**config.mk**
```make
export PLATFORM = asap7
export DESIGN_NAME = fht_frame_sched
export DESIGN_NICKNAME = d
export VERILOG_FILES = /design/src/rtl/fht_sched_pkg.sv /design/src/rtl/fht_out_stage.sv /design/src/rtl/fht_frame_sched.sv
export SDC_FILE = /design/constraint.sdc
export NUM_CORES = 1
export LEC_CHECK = 0
export ABC_AREA = 1
export ABC_CLOCK_PERIOD_IN_PS = 270
export BUFFER_PORTS_ARGS = -buffer_cell BUFx4_ASAP7_75t_R
export CELL_PAD_IN_SITES_DETAIL_PLACEMENT = 1
export CELL_PAD_IN_SITES_GLOBAL_PLACEMENT = 1
export CORE_MARGIN = 0.75
export CORE_UTILIZATION = 40
export CORNER = BC
export CTS_BUF_LIST = BUFx16f_ASAP7_75t_R
export CTS_CLUSTER_DIAMETER = 25
export DETAILED_ROUTE_END_ITERATION = 6
export PLACE_DENSITY_LB_ADDON = 0.15
export SLEW_MARGIN = 0
export SYNTH_ARGS = -nofsm -noshare
export SYNTH_HDL_FRONTEND = slang
export SYNTH_SLANG_ARGS = --single-unit
```
**constraint.sdc**
```tcl
# times in ps, capacitances in fF
create_clock -name iCLK -period 270 [get_ports iCLK]
set_input_delay 54 -clock iCLK [delete_from_list [all_inputs] [get_ports iCLK]]
set_output_delay 54 -clock iCLK [all_outputs]
set_load 1 [all_outputs]
```
**src/rtl/fht_sched_pkg.sv**
```systemverilog
// rtl/fht_sched_pkg.sv - shared state encoding and index helpers for the FHT frame scheduler
package fht_sched_pkg;

    typedef enum logic [2:0] {
        S_IDLE,
        S_LOAD,
        S_START,
        S_WAIT_BUSY,
        S_WAIT_DONE,
        S_UNLOAD
    } sched_state_t;

    // Samples per frame: four banks of 2^a_bit words each.
    function automatic int frame_len(input int a_bit);
        return 4 << a_bit;
    endfunction

    // Sample index k interleaves across banks: bank = k mod 4.
    function automatic logic [1:0] idx_bank(input logic [31:0] k);
        return 2'(k);
    endfunction

    // Word address inside the bank: k / 4 (caller truncates to A_BIT).
    function automatic logic [31:0] idx_addr(input logic [31:0] k);
        return k >> 2;
    endfunction

endpackage

```
**src/rtl/fht_out_stage.sv**
```systemverilog
// rtl/fht_out_stage.sv - read issue control and 2-entry skid FIFO for the frame unload path
module fht_out_stage
    import fht_sched_pkg::*;
#(
    parameter int D_BIT = 16
) (
    input  logic             clk,
    input  logic             rst_n,
    input  logic             issue_req,
    input  logic             issue_last,
    output logic             issue,
    input  logic [D_BIT-1:0] rd_data,
    output logic [D_BIT-1:0] out_data,
    output logic             out_valid,
    input  logic             out_ready,
    output logic             out_last
);

    logic [D_BIT-1:0] mem [2];
    logic [1:0]       last_mem;
    logic             wptr;
    logic             rptr;
    logic [1:0]       count;
    logic             in_flight;
    logic             in_flight_last;
    logic             pop;
    logic [2:0]       occ;

    assign out_valid = (count != 2'd0);
    assign pop       = out_valid & out_ready;

    // A read is only issued when its word is guaranteed a FIFO slot on arrival.
    assign occ   = {1'b0, count} + {2'b00, in_flight} - {2'b00, pop};
    assign issue = issue_req && (occ < 3'd2);

    // Zero the data bus when empty so idle output is deterministic.
    assign out_data = out_valid ? mem[rptr] : '0;
    assign out_last = out_valid & last_mem[rptr];

    // Track the in-flight read and capture returning bank data one cycle later.
    always_ff @(posedge clk or negedge rst_n) begin
        if (!rst_n) begin
            mem[0]         <= '0;
            mem[1]         <= '0;
            last_mem       <= 2'b00;
            wptr           <= 1'b0;
            rptr           <= 1'b0;
            count          <= 2'd0;
            in_flight      <= 1'b0;
            in_flight_last <= 1'b0;
        end else begin
            in_flight      <= issue;
            in_flight_last <= issue & issue_last;
            if (in_flight) begin
                mem[wptr]      <= rd_data;
                last_mem[wptr] <= in_flight_last;
                wptr           <= ~wptr;
            end
            if (pop) begin
                rptr <= ~rptr;
            end
            count <= count + {1'b0, in_flight} - {1'b0, pop};
        end
    end

endmodule

```
**src/rtl/fht_frame_sched.sv**
```systemverilog
// rtl/fht_frame_sched.sv - frame scheduler: load banks, run fht_control, unload banks
module fht_frame_sched
    import fht_sched_pkg::*;
#(
    parameter int A_BIT   = 8,
    parameter int D_BIT   = 16,
    parameter int TIMEOUT = 65535
) (
    input  logic             iCLK,
    input  logic             iRESET,
    input  logic             iGO,
    input  logic [D_BIT-1:0] iIN_DATA,
    input  logic             iIN_VALID,
    output logic             oIN_READY,
    output logic [D_BIT-1:0] oOUT_DATA,
    output logic             oOUT_VALID,
    input  logic             iOUT_READY,
    output logic             oOUT_LAST,
    output logic             oHOST_OWN,
    output logic [1:0]       oBANK,
    output logic [A_BIT-1:0] oADDR,
    output logic [D_BIT-1:0] oWR_DATA,
    output logic             oWE,
    output logic             oRD_EN,
    input  logic [D_BIT-1:0] iRD_DATA,
    output logic             oFHT_START,
    input  logic             iFHT_RDY,
    output logic             oBUSY,
    output logic             oDONE,
    output logic             oERR
);

    localparam int            N        = frame_len(A_BIT);
    localparam int            KW       = A_BIT + 2;
    localparam logic [KW-1:0] K_LAST   = KW'(N - 1);
    localparam logic [KW:0]   RD_END   = (KW + 1)'(N);
    localparam logic [15:0]   TMR_LAST = 16'(TIMEOUT - 1);

    sched_state_t  state;
    sched_state_t  state_nxt;
    logic [KW-1:0] wr_cnt;
    logic [KW:0]   rd_cnt;
    logic [15:0]   tmr;
    logic          done_q;
    logic          err_q;
    logic          finish;
    logic          abort;

    logic          in_hs;
    logic          waiting;
    logic          timeout_hit;
    logic          issue_req;
    logic          issue_last;
    logic          rd_issue;
    logic          out_valid;
    logic          out_last;
    logic          last_pop;
    logic [KW:0]   cur_idx;

    assign in_hs       = (state == S_LOAD) && iIN_VALID;
    assign waiting     = (state == S_WAIT_BUSY) || (state == S_WAIT_DONE);
    assign timeout_hit = (tmr == TMR_LAST);
    assign issue_req   = (state == S_UNLOAD) && (rd_cnt < RD_END);
    assign issue_last  = (rd_cnt[KW-1:0] == K_LAST);
    assign last_pop    = out_valid && iOUT_READY && out_last;

    fht_out_stage #(
        .D_BIT (D_BIT)
    ) u_out (
        .clk        (iCLK),
        .rst_n      (iRESET),
        .issue_req  (issue_req),
        .issue_last (issue_last),
        .issue      (rd_issue),
        .rd_data    (iRD_DATA),
        .out_data   (oOUT_DATA),
        .out_valid  (out_valid),
        .out_ready  (iOUT_READY),
        .out_last   (out_last)
    );

    // Next-state selection; a normal fht_control handshake wins over a same-cycle timeout.
    always_comb begin
        state_nxt = state;
        finish    = 1'b0;
        abort     = 1'b0;
        case (state)
            S_IDLE: begin
                if (iGO) state_nxt = S_LOAD;
            end
            S_LOAD: begin
                if (in_hs && (wr_cnt == K_LAST)) state_nxt = S_START;
            end
            S_START: begin
                state_nxt = S_WAIT_BUSY;
            end
            S_WAIT_BUSY: begin
                if (!iFHT_RDY) begin
                    state_nxt = S_WAIT_DONE;
                end else if (timeout_hit) begin
                    state_nxt = S_IDLE;
                    abort     = 1'b1;
                end
            end
            S_WAIT_DONE: begin
                if (iFHT_RDY) begin
                    state_nxt = S_UNLOAD;
                end else if (timeout_hit) begin
                    state_nxt = S_IDLE;
                    abort     = 1'b1;
                end
            end
            S_UNLOAD: begin
                if (last_pop) begin
                    state_nxt = S_IDLE;
                    finish    = 1'b1;
                end
            end
            default: state_nxt = S_IDLE;
        endcase
    end

    // State register, frame counters, wait timer and completion pulses.
    always_ff @(posedge iCLK or negedge iRESET) begin
        if (!iRESET) begin
            state  <= S_IDLE;
            wr_cnt <= '0;
            rd_cnt <= '0;
            tmr    <= '0;
            done_q <= 1'b0;
            err_q  <= 1'b0;
        end else begin
            state  <= state_nxt;
            done_q <= finish;
            err_q  <= abort;
            if ((state == S_IDLE) && iGO) begin
                wr_cnt <= '0;
            end else if (in_hs) begin
                wr_cnt <= wr_cnt + 1'b1;
            end
            if ((state == S_WAIT_DONE) && iFHT_RDY) begin
                rd_cnt <= '0;
            end else if (rd_issue) begin
                rd_cnt <= rd_cnt + 1'b1;
            end
            if (state == S_START) begin
                tmr <= '0;
            end else if (waiting) begin
                tmr <= tmr + 16'd1;
            end
        end
    end

    assign cur_idx = (state == S_UNLOAD) ? rd_cnt :
                     (state == S_LOAD)   ? {1'b0, wr_cnt} : '0;

    assign oBANK      = idx_bank(32'(cur_idx));
    assign oADDR      = A_BIT'(idx_addr(32'(cur_idx)));
    assign oIN_READY  = (state == S_LOAD);
    assign oWE        = in_hs;
    assign oWR_DATA   = (state == S_LOAD) ? iIN_DATA : '0;
    assign oRD_EN     = rd_issue;
    assign oOUT_VALID = out_valid;
    assign oOUT_LAST  = out_last;
    assign oHOST_OWN  = !((state == S_START) || waiting);
    assign oFHT_START = (state == S_START);
    assign oBUSY      = (state != S_IDLE);
    assign oDONE      = done_q;
    assign oERR       = err_q;

endmodule

```
# Word level (Yosys, flattened, before mapping)

Cells that the tools add are included.

Flip-flop bits (word level): 82
Word-level logic and storage cells: 101
Input port bits: 38
Output and inout bits: 52

$add $sub $neg: 7
Muxes and demuxes: 34
Eq/ne operators: 11
$lt $le $gt $ge: 8
Reduce and logical (&&, ||, !) cells: 20
Bitwise operators: 7

Operator list:

| kind                                                | count |
|---|---|
| 2-to-1 mux 16 bit                                   | 8 |
| 2-to-1 mux 10 bit                                   | 4 |
| bitwise mux 32 bit                                  | 1 |
| 2-to-1 mux 11 bit                                   | 2 |
| equality test 10 bit, second input constant         | 2 |
| 2-to-1 mux 3 bit                                    | 6 |
| one-hot mux 3 bit (6 select lines)                  | 1 |
| adder 16 x 1 -> 16 bit, second input constant       | 1 |
| demux 16 bit (select 1 bit)                         | 1 |
| equality test 16 bit, second input constant         | 1 |
| adder 11 x 1 -> 11 bit, second input constant       | 1 |
| < comparator 11 bit, second input constant          | 1 |
| adder 10 x 1 -> 10 bit, second input constant       | 1 |
| logical AND 1 bit                                   | 10 |
| 2-to-1 mux 1 bit                                    | 8 |
| nonzero test 2 bit                                  | 4 |
| equality test 3 x 2 -> 1 bit, second input constant | 2 |
| equality test 3 bit, second input constant          | 2 |
| >= comparator 2 bit, second input constant          | 2 |
| < comparator 1 x 2 -> 1 bit, second input constant  | 2 |
| inequality test 2 bit, second input constant        | 2 |
| inverter 1 -> 2 bit                                 | 2 |
| adder 2 x 1 -> 3 bit                                | 1 |
| AND 1 bit                                           | 3 |
| 17 further kinds                                    | 19 |

# Depth between registers and ports, before layout

Gate-level depths: netlist of run 1.

Word-level depth: 7
Gate-level depth with buffers: 9
Depth with buffers taken out: 9

# By module

A second synthesis of run 1 with hierarchy kept.

Cell total of the unflattened synthesis: 535
Area total of the unflattened synthesis: 72.127 sq um

Modules (own cells, without submodules):

| module          | cells an instance | instances | seq. area each (sq um) | area each (sq um) |
|---|---|---|---|---|
| fht_frame_sched | 339               | 1         | 15.921                 | 42.588 |
| fht_out_stage   | 196               | 1         | 15.163                 | 29.539 |

# Worst setup path after synthesis of run 1

Ideal clock, no wire load.

Path kind: flip-flop to output port
From: reg state[2]
To: out oADDR[0]
Setup slack: 54.5 ps
Stages on the path, launching flop included: 6
Required time: 216.0 ps
Buffers on the path: 1
Arrival time: 161.5 ps
Path through: DFFASRHQNx1 BUFx3 INVx2 AND3x1 INVx1 OAI22x1

Cells in the longest elaborated chain, start to end: 3
Elaborated cells between the ends (all ways): 4
Classes of those cells: eq/ne (2); mux (2)

RTL lines:

| element                      | line                   | text |
|---|---|---|
| start, declared              | fht_frame_sched.sv:39  | `sched_state_t state;` |
| start signal, assigned       | fht_frame_sched.sv:133 | `state <= state_nxt;` |
| equality test 3 x 1 -> 1 bit | fht_frame_sched.sv:155 | `(state == S_LOAD) ? {1'b0, wr_cnt} : '0;` |
| 2-to-1 mux 10 bit            | fht_frame_sched.sv:155 |  |
| 2-to-1 mux 10 bit *          | fht_frame_sched.sv:154 | `assign cur_idx = (state == S_UNLOAD) ? rd_cnt :` |
| end, declared                | fht_frame_sched.sv:21  | `output logic [A_BIT-1:0] oADDR,` |

Every way passes the cells marked *; elsewhere a longest branch is shown, timed or not.

# Final worst setup path of run 1

From: reg state[0]
To: out oADDR[6]

Same word-level chain as after synthesis.

==> results of run 1 <==
-- cells in the final DEF, fill, tap and decap left out, drive strengths merged --
cell type,count
BUF,111
NAND2,91
DFFASRHQN,82
TIEHI,82
INV,70
NOR2,52
OA21,39
AOI21,35
AND3,33
AO21,25
OAI21,25
XOR2,9
AND2,7
AO22,5
OAI22,5
NAND3,5
OR4,4
NOR3,4
AND4,3
AOI211,3
OR2,2
AO31,1
OR5,1
-- layout make-up --
cell class / instances / area (um2)
clock buffer: 9 / 2.89
clock inverter: 7 / 0.452
fill: 1197 / 85.8
inverter: 63 / 2.87
multi-input combinational: 349 / 35.9
sequential: 82 / 31.1
tap: 98 / 2.86
tie: 82 / 3.59
timing repair buffer: 102 / 10.3
-- per-stage QoR --
step	area (um2)	worst slack, ps	hold slack, ps
2_1_floorplan	74.7	54.5	36.9
3_3_place_gp	86.3	38.7	38.2
3_5_place_dp	86.3	35.0	38.3
4_1_cts	89.8	3.08	33.6
5_1_grt	89.9	0.899	33.4
6_report	89.9	8.18	34.9
-- registers in the layout (all words and copies together), names as in the netlist --
| signal | flops |
|---|---|
| wr_cnt | 10 |
| u_out.count | 2 |
| u_out.in_flight_last | 1 |
| u_out.wptr | 1 |
| u_out.rptr | 1 |
| oERR | 1 |
| u_out.last_mem | 2 |
| u_out.mem | 32 |
| rd_cnt | 11 |
| u_out.in_flight | 1 |
| oDONE | 1 |
| state | 3 |
| tmr | 16 |
-- timing repair --
| item | 4_1_cts | 5_1_grt |
|---|---|---|
| setup buffers | 1 | 1 |
| resized for setup | 1 | 0 |
| gates cloned | 0 | 0 |
| setup endpoints to repair | 21 | 5 |
-- synth_stat cells, drive strengths merged --
cell,number
OA21,39
AO31,1
DFFASRHQN,82
OR5,1
NAND3,5
INV,63
TIEHI,1
OR2,2
AND2,7
AO21,25
AND3,33
AOI21,35
NOR3,4
XOR2,9
OR4,4
OAI21,25
AO22,5
NOR2,52
OAI22,5
NAND2,91
BUF,17
AND4,3
AOI211,3
-- final timing paths --
| path | from | end | slack, ps | depth (start not counted) |
|---|---|---|---|---|
| worst max-delay path | state[0] | oADDR[6] | 8 | 5 |
| worst min-delay path | iOUT_READY | oDONE | 35 | 2 |
| worst max register to register | state[0] | tmr[5] | 45 | 6 |
| worst min register to register | rd_cnt[6] | rd_cnt[6] | 39 | 1 |
| max in group asynchronous | iRESET | tmr[7] | 181 | 1 |
| min in group asynchronous | iRESET | u_out.mem[25] | 36 | 1 |
-- logic make-up after synthesis --
group,synth area share
XOR/XNOR,0.0203
other,0.000615
AND/OR/NAND/NOR,0.268
AO/OA/AOI/OAI,0.215
flip-flops,0.437
buffers and inverters,0.0590
-- where the power goes --
| group | internal (mW) | switching (mW) | total (mW) | leakage, nW |
|---|---|---|---|---|
| Sequential | 0.624 | 0.160 | 0.784 | 9.17 |
| Clock | 0.312 | 0.197 | 0.509 | 3.21 |
| Combinational | 0.676 | 0.680 | 1.36 | 32.7 |
-- worst register-to-register path, stage delays in order, from the launching register on --
cell and delay (ps):
DFFASRHQNx1 59, INVx1 24, NOR2x1 30, INVx1 51, BUFx3 28, NAND2x1 9
AOI21x1 11
-- layer usage --
metal	vias to the layer above	track usage	wire length, um
M6	0	0	0
M2	2847	0.190	602
M3	226	0.169	738
M7	-	0	0
M5	0	0.0294	49
M4	59	0.0195	86
M1	1941	-	-
==> results.yml, run 1 <==
power_and_ir_drop:
  worst_ir_drop_vdd_mv: 6.30
  p_per_area_nw_per_um2: 29500
  leakage_nw: 45.1
  power.total_mw: 2.65
placement:
  dp.cells: 774
  dpl.hpwl_mm: 1.11
  port_buffers: 89
  place.gp.congestion: 0.542
worst_setup_path:
  cp.arrival_ps: 208
  critPathBufInv: 2
  startpoint_type: "flop"
  cp_max_fo: 9
  critPathMaxStageDelay_ps: 58
  worstPathCellList: "NOR2x2 -> NAND2x2 -> INVx1 -> AO22x1 -> BUFx4"
  critical-path-top-delay-family: "flip-flops"
  critPathRequiredTime_ps: 216
  end_kind: "output pin"
  cp_slowest_cell: "DFFASRHQNx1"
  critPathKind: "flop to output pin"
timing:
  final-setup-viol-count: 0
  fmax_ghz: 3.82
  setup_tns_ps: 0
  worst_slew_pin_slew_ps: 196
  maxSlewHeadroom: 0.388
  rsz0062_at_grt: "no"
  hold_viol: 0
  finalCritPeriodShare: 0.970
  fin_crit_ps: 262
  drv_slew: 0
  fin_skew_ps: 3.46
detailed_routing:
  drcViolationCount: 0
  drt-total-wl_mm: 1.48
  vias_per_cell: 6.41
  drtAntennaViolNets: 0
  via_count: 5073
  drtPass1Iterations: 2
  first_iter_violations: 77
  wl_per_cell_um: 1.86
yosys:
  syn_area_per_cell_um2: 0.139
  synthTopCellsByArea: "DFFASRHQNx1 (44%), NAND2x1 (11%), AOI21x1 (5.7%)"
  yosysTopAreaCellShare: 0.437
  synth_top_cell_by_area: "DFFASRHQNx1"
  synth_cell_type_count: 30
  synth_area_um2: 71.2
  yosys_warnings: 1
  yosys_register_bits: 82
  ys_seq_area_frac: 0.437
  synth_cells: 512
layout:
  fin_cells: 792
  nets: 727
  area_growth_pct: 26.3
  antenna_cells: 0
  drive_gt1_frac: 0.275
  fin_util: 0.512
clock_tree:
  htreeDepth: 3
  cts_tree: "built"
  clkLatencyLatePin_ps: 38
  cts.clk_slew.worst_paths_ps: 10
  hold_buffers: 0
  cts-root-buf: "BUFx16f"
  numCtsBuffers: 9
  clock_sinks: 82
  cts_buffer_depth: 2
floorplanning:
  ios: 90
  coreArea_um2: 176
  die_y_um: 14.8
  rows: 49
  dieArea_um2: 220
  die_x_um: 14.8
  initial_core_util: 0.405
grt:
  grt_pass1_vias: 5027
  grt_use_total: 0.0835
  grt-ovfl-total: 0
  grt_pass1_wl_mm: 2.42
  grt_max_degree: 83
min_path:
  hold_class: "primary input to flop"
outcome:
  status: "complete, no violations"
job:
  drv_cap: 0
Power figures use the tool's default switching activity.
==> inputs of run 2 (changes only) <==
Settings changed: CTS_BUF_LIST BUFx16f_ASAP7_75t_R to not set.
==> run 2 against run 1 <==
- combinational power increased by 4%
- wire length increased by 0.47%
- sequential share of layout area increased by 0.16 points
- clock-buffer cell count increased by 4
- register-to-register slack improved by 7 ps
- clock skew decreased by 0.20 ps
- setup slack got worse by 0.21 ps
- maximum frequency about the same
- critical path type unchanged
- critical endpoint is now oRD_EN
==> results.yml, run 2 (synthesis results as in run 1) <==
power_and_ir_drop:
  clkPwrFrac: 0.126
  power.total_mw: 2.51
  switching_share: 0.405
  leakage_nw: 44.4
  internal-power_mw: 1.49
  switching_power_mw: 1.02
  worst_ir_drop_vdd_mv: 6.43
  power_frac_seq: 0.311
  p_comb_frac: 0.563
  p_per_area_nw_per_um2: 28100
clock_tree:
  numCtsBuffers: 9
  clkLatencyLatePin_ps: 49
  clock_sinks: 82
  cts_buffer_depth: 2
  cts_tree: "built"
  cts-root-buf: "BUFx4"
  cts.clk_slew.worst_paths_ps: 19
  hold_buffers: 0
  htreeDepth: 3
worst_setup_path:
  rr_endpoint: "tmr[7]"
  end_kind: "output pin"
  cp-endpoint: "oRD_EN"
  setup.worst_path.start: "state[1]"
  startpoint_type: "flop"
  cp_max_fo: 17
  cp.arrival_ps: 208
  rrSetupSlack_ps: 52
  critPathRequiredTime_ps: 216
  critPathKind: "flop to output pin"
  rr_startpoint: "state[0]"
  r2r_cells: 9
min_path:
  hold_class: "primary input to flop"
  hp-start: "iOUT_READY"
layout:
  fin_cells: 801
  layout_common_cells: "BUFx4 (98), NAND2x1 (86), DFFASRHQNx1 (82), TIEHIx1 (82), INVx1 (56)"
  area_growth_pct: 25.8
  largestRegisters: "u_out.mem: 32 flops, tmr: 16 flops, rd_cnt: 11 flops"
  final_common_cell: "BUFx4"
  postLayoutCellArea_um2: 89.5
  top_register: "u_out.mem"
  drive_gt1_frac: 0.290
  largest_register_ffs: 32
  antenna_cells: 0
  nets: 736
placement:
  place.gp.congestion: 0.542
  dpl_cell_area_um2: 86.3
  dp.cells: 774
  port_buffers: 89
  dpl.hpwl_mm: 1.11
timing:
  fin_skew_ps: 3.25
  final-setup-viol-count: 0
  fmax_ghz: 3.82
  drv_slew: 0
  fin_crit_ps: 262
  rsz0062_at_grt: "yes"
  maxSlewHeadroom: 0.423
  hold_viol: 0
  worst_slew_pin_slew_ps: 185
  finalCritPeriodShare: 0.970
detailed_routing:
  first_iter_violations: 94
  drtAntennaViolNets: 0
  vias_per_cell: 6.36
  drt-total-wl_mm: 1.48
  drcViolationCount: 0
  drtPass1Iterations: 4
  via_count: 5098
  wl_per_cell_um: 1.85
floorplanning:
  die_x_um: 14.8
  initial_core_util: 0.405
  die_y_um: 14.8
  ios: 90
  rows: 49
  dieArea_um2: 220
  coreArea_um2: 176
outcome:
  status: "complete, no violations"
grt:
  grt_pass1_wl_mm: 2.43
  grt_max_degree: 83
  grt_pass1_vias: 5031
  grt-ovfl-total: 0
  grt_use_total: 0.0837
job:
  drv_cap: 0
## run 2: worst max-delay path: stages (launching register included)
cell	delay, ps
DFFASRHQNx1	53
INVx4	12
NOR2x2	11
BUFx6f	21
AND3x4	21
INVx1	7
NOR2x1	11
BUFx4	21
## run 2: metrics by stage
step	setup TNS, ps	setup WS, ps	utilization	hold slack (ps)
after global routing	-1.09	-0.431	0.509	20.6
final	0	7.98	0.509	23.7
after CTS	0	0.481	0.506	21.7
after global placement	0	38.7	0.491	38.2
after detailed placement	0	35.0	0.491	38.3
after floorplan	0	54.5	-	36.9
## run 2: worst min path at each step
stage                     end  slack, ps  cells past startpoint
global route            oDONE         21                      2
detailed placement  rd_cnt[6]         38                      1
global placement    rd_cnt[6]         38                      1
floorplan           rd_cnt[6]         37                      1
CTS                     oDONE         22                      2
finish                  oDONE         24                      2
## run 2: area by class of cell
| type | count | area, um2 |
|---|---|---|
| clock inverters | 3 | 0.233 |
| well taps | 98 | 2.86 |
| clock buffers | 13 | 1.63 |
| inverters | 63 | 2.92 |
| multi-input cells | 349 | 36.0 |
| repair buffers | 111 | 11.2 |
| fillers | 1207 | 86.2 |
| flip-flops and latches | 82 | 31.1 |
| tie cells | 82 | 3.59 |
## run 2: power groups by stage
stage,logic (mW),registers [mW],clock network (mW)
after floorplan,0.991,0.770,0
after global placement,1.33,0.797,0
after detailed placement,1.35,0.800,0
after CTS,1.39,0.779,0.324
after global routing,1.48,0.791,0.341
final,1.41,0.780,0.317
## run 2: repair_timing
action | 4_1_cts | 5_1_grt
endpoints found under the setup margin | 29 | 25
pin swaps | 1 | 1
setup buffers | 6 | 5
gates resized for setup | 3 | 5
## run 2: metal layers
layer,up-vias,track usage,routed length (um)
M1,1959,-,-
M2,2845,0.192,602
M3,228,0.169,739
M4,66,0.0184,84
M5,0,0.0288,58
M6,0,0,0
M7,-,0,0
==> inputs of run 3 (changes only) <==
Settings changed: PLACE_DENSITY_LB_ADDON 0.15 to 0.12.
==> run 3 against run 2 <==
- non-clock buffer count is the same
- utilization decreased by 0.058 points
- setup slack got worse by 0.91 ps
- design area is 0.11% lower
- critical endpoint is now oBANK[0]
- maximum frequency decreased by 0.35%
- clock-buffer cell count shrank 1
- clock power barely moved
- sequential power barely moved
- critical path depth shrank 2
- final cell count shrank 0.12%
- combinational power about the same
- global-route usage is 0.054 points higher
- largest cell class unchanged
==> results.yml, run 3 (synthesis results as in run 1) <==
layout:
  top_register: "u_out.mem"
  nets: 736
  final_common_cell: "BUFx4"
  largestRegisters: "u_out.mem: 32 flops, tmr: 16 flops, rd_cnt: 11 flops"
  drive_gt1_frac: 0.292
  layout_common_cells: "BUFx4 (98), NAND2x1 (86), DFFASRHQNx1 (82), TIEHIx1 (82), INVx1 (55)"
  nFillCells: 1228
  postLayoutCellArea_um2: 89.4
  fin_util: 0.509
  antenna_cells: 0
  area_growth_pct: 25.6
  largest_register_ffs: 32
  fin_cells: 800
power_and_ir_drop:
  p_per_area_nw_per_um2: 28000
  p_comb_frac: 0.563
  clkPwrFrac: 0.126
  leakage_nw: 44.3
  power.total_mw: 2.50
  switching_share: 0.407
  switching_power_mw: 1.02
  worst_ir_drop_vdd_mv: 5.26
  internal-power_mw: 1.48
  power_frac_seq: 0.310
detailed_routing:
  drtPass1Iterations: 3
  first_iter_violations: 140
  route.m4.wl_um: 69
  drcViolationCount: 0
  wl_m3_um: 764
  m2_length_um: 599
  wl_per_cell_um: 1.86
  drtAntennaViolNets: 0
  drt-total-wl_mm: 1.49
  highest_layer: "M5"
  via_count: 5113
  vias_per_cell: 6.39
grt:
  grt_use_total: 0.0842
  grt_pass1_wl_mm: 2.45
  grt-ovfl-total: 0
  grt_max_degree: 83
  grt_pass1_vias: 5122
timing:
  final-setup-viol-count: 0
  worst_slew_pin_slew_ps: 186
  fin_skew_ps: 2.86
  worst_slack_ps: 7.07
  fin_crit_ps: 263
  rsz0062_at_grt: "no"
  drv_slew: 0
  hold_ws_ps: 23.9
  hold_viol: 0
  fmax_ghz: 3.80
  setup_tns_ps: 0
  finalCritPeriodShare: 0.974
  maxSlewHeadroom: 0.417
min_path:
  worstHoldPathCells: 2
  hp-start: "iRD_DATA[2]"
  hold_path_end: "u_out.mem[18]"
  hold_class: "primary input to flop"
clock_tree:
  cts.clk_slew.worst_paths_ps: 20
  clock_sinks: 82
  cts-root-buf: "BUFx4"
  cts_buffer_depth: 2
  numCtsBuffers: 9
  cts_tree: "built"
  clkLatencyLatePin_ps: 48
  htreeDepth: 3
  hold_buffers: 0
worst_setup_path:
  cp_max_fo: 8
  rr_endpoint: "wr_cnt[3]"
  startpoint_type: "flop"
  critPathRequiredTime_ps: 216
  critPathMaxStageDelay_ps: 56
  end_kind: "output pin"
  rrSetupSlack_ps: 54
  critical-path-top-delay-family: "buffers and inverters"
  worstPathCellList: "INVx1 -> AND3x2 -> INVx2 -> OAI22x1 -> BUFx4"
  cp.arrival_ps: 209
  r2r_cells: 8
  critPathBufInv: 3
  rr_startpoint: "state[0]"
  critPathKind: "flop to output pin"
  cp_slowest_cell: "DFFASRHQNx1"
floorplanning:
  dieArea_um2: 220
  ios: 90
  rows: 49
  coreArea_um2: 176
  die_x_um: 14.8
  die_y_um: 14.8
  initial_core_util: 0.405
placement:
  place.gp.congestion: 0.541
  port_buffers: 89
  dpl.hpwl_mm: 1.11
  dp.cells: 773
  dpl_cell_area_um2: 86.3
  pre_cts_ws_ps: 34.0
outcome:
  status: "complete, no violations"
job:
  drv_cap: 0
## run 3: cell count changes in the layout (fill, tap and decap cells not counted)
cell | previous run | this run
AND3x1 | 32 | 31
AND3x2 | 0 | 1
BUFx2 | 1 | 0
BUFx3 | 19 | 20
BUFx6f | 3 | 2
INVx1 | 56 | 55
INVx2 | 4 | 6
INVx3 | 4 | 2
INVx4 | 2 | 3
## run 3: layout make-up
| class | count | area, um2 | share of cell area |
|---|---|---|---|
| Tap cell | 98 | 2.86 | 0.0320 |
| Multi-Input combinational cell | 349 | 36.0 | 0.403 |
| Tie cell | 82 | 3.59 | 0.0401 |
| Clock inverter | 3 | 0.248 | 0.00277 |
| Sequential cell | 82 | 31.1 | 0.348 |
| Timing Repair Buffer | 111 | 11.1 | 0.124 |
| Clock buffer | 12 | 1.56 | 0.0174 |
| Inverter | 63 | 2.92 | 0.0326 |
## run 3: how the worst max path moves through the flow
stage | startpoint | cells past startpoint | end | slack (ps)
floorplan | state[2] | 5 | oADDR[0] | 54
finish | state[0] | 5 | oBANK[0] | 7
detailed placement | u_out.count[0] | 5 | oOUT_DATA[4] | 34
global route | state[0] | 5 | oADDR[3] | 1
CTS | u_out.count[0] | 5 | oOUT_DATA[4] | 2
global placement | u_out.count[0] | 5 | oOUT_DATA[11] | 37
## run 3: power by group through the flow
stage / Sequential, mW / Clock (mW) / Combinational (mW)
floorplan: 0.770 / 0 / 0.991
global placement: 0.798 / 0 / 1.32
detailed placement: 0.800 / 0 / 1.34
CTS: 0.775 / 0.322 / 1.39
global route: 0.788 / 0.337 / 1.48
finish: 0.777 / 0.317 / 1.41
## run 3: worst register-to-register path: cells and delay by family (launching register included)
| family | cells | stage delay (ps) |
|---|---|---|
| AOI/OAI and AO/OA | 1 | 15 |
| DFF | 1 | 56 |
| buffers and inverters | 3 | 63 |
| and+or+nand+nor | 4 | 70 |
## run 3: routing by layer
layer / up-vias / GRT usage
M1: 1958 / -
M2: 2913 / 0.188
M3: 168 / 0.174
M4: 74 / 0.0188
M5: 0 / 0.0294
M6: 0 / 0
M7: - / 0
## run 3: repair_timing
action | CTS | global route
hold endpoints to repair | 0 | 0
gates resized for setup | 5 | 4
setup buffers | 7 | 5
endpoints found under the setup margin | 29 | 21
cloned | 0 | 0
pin swaps | 1 | 1
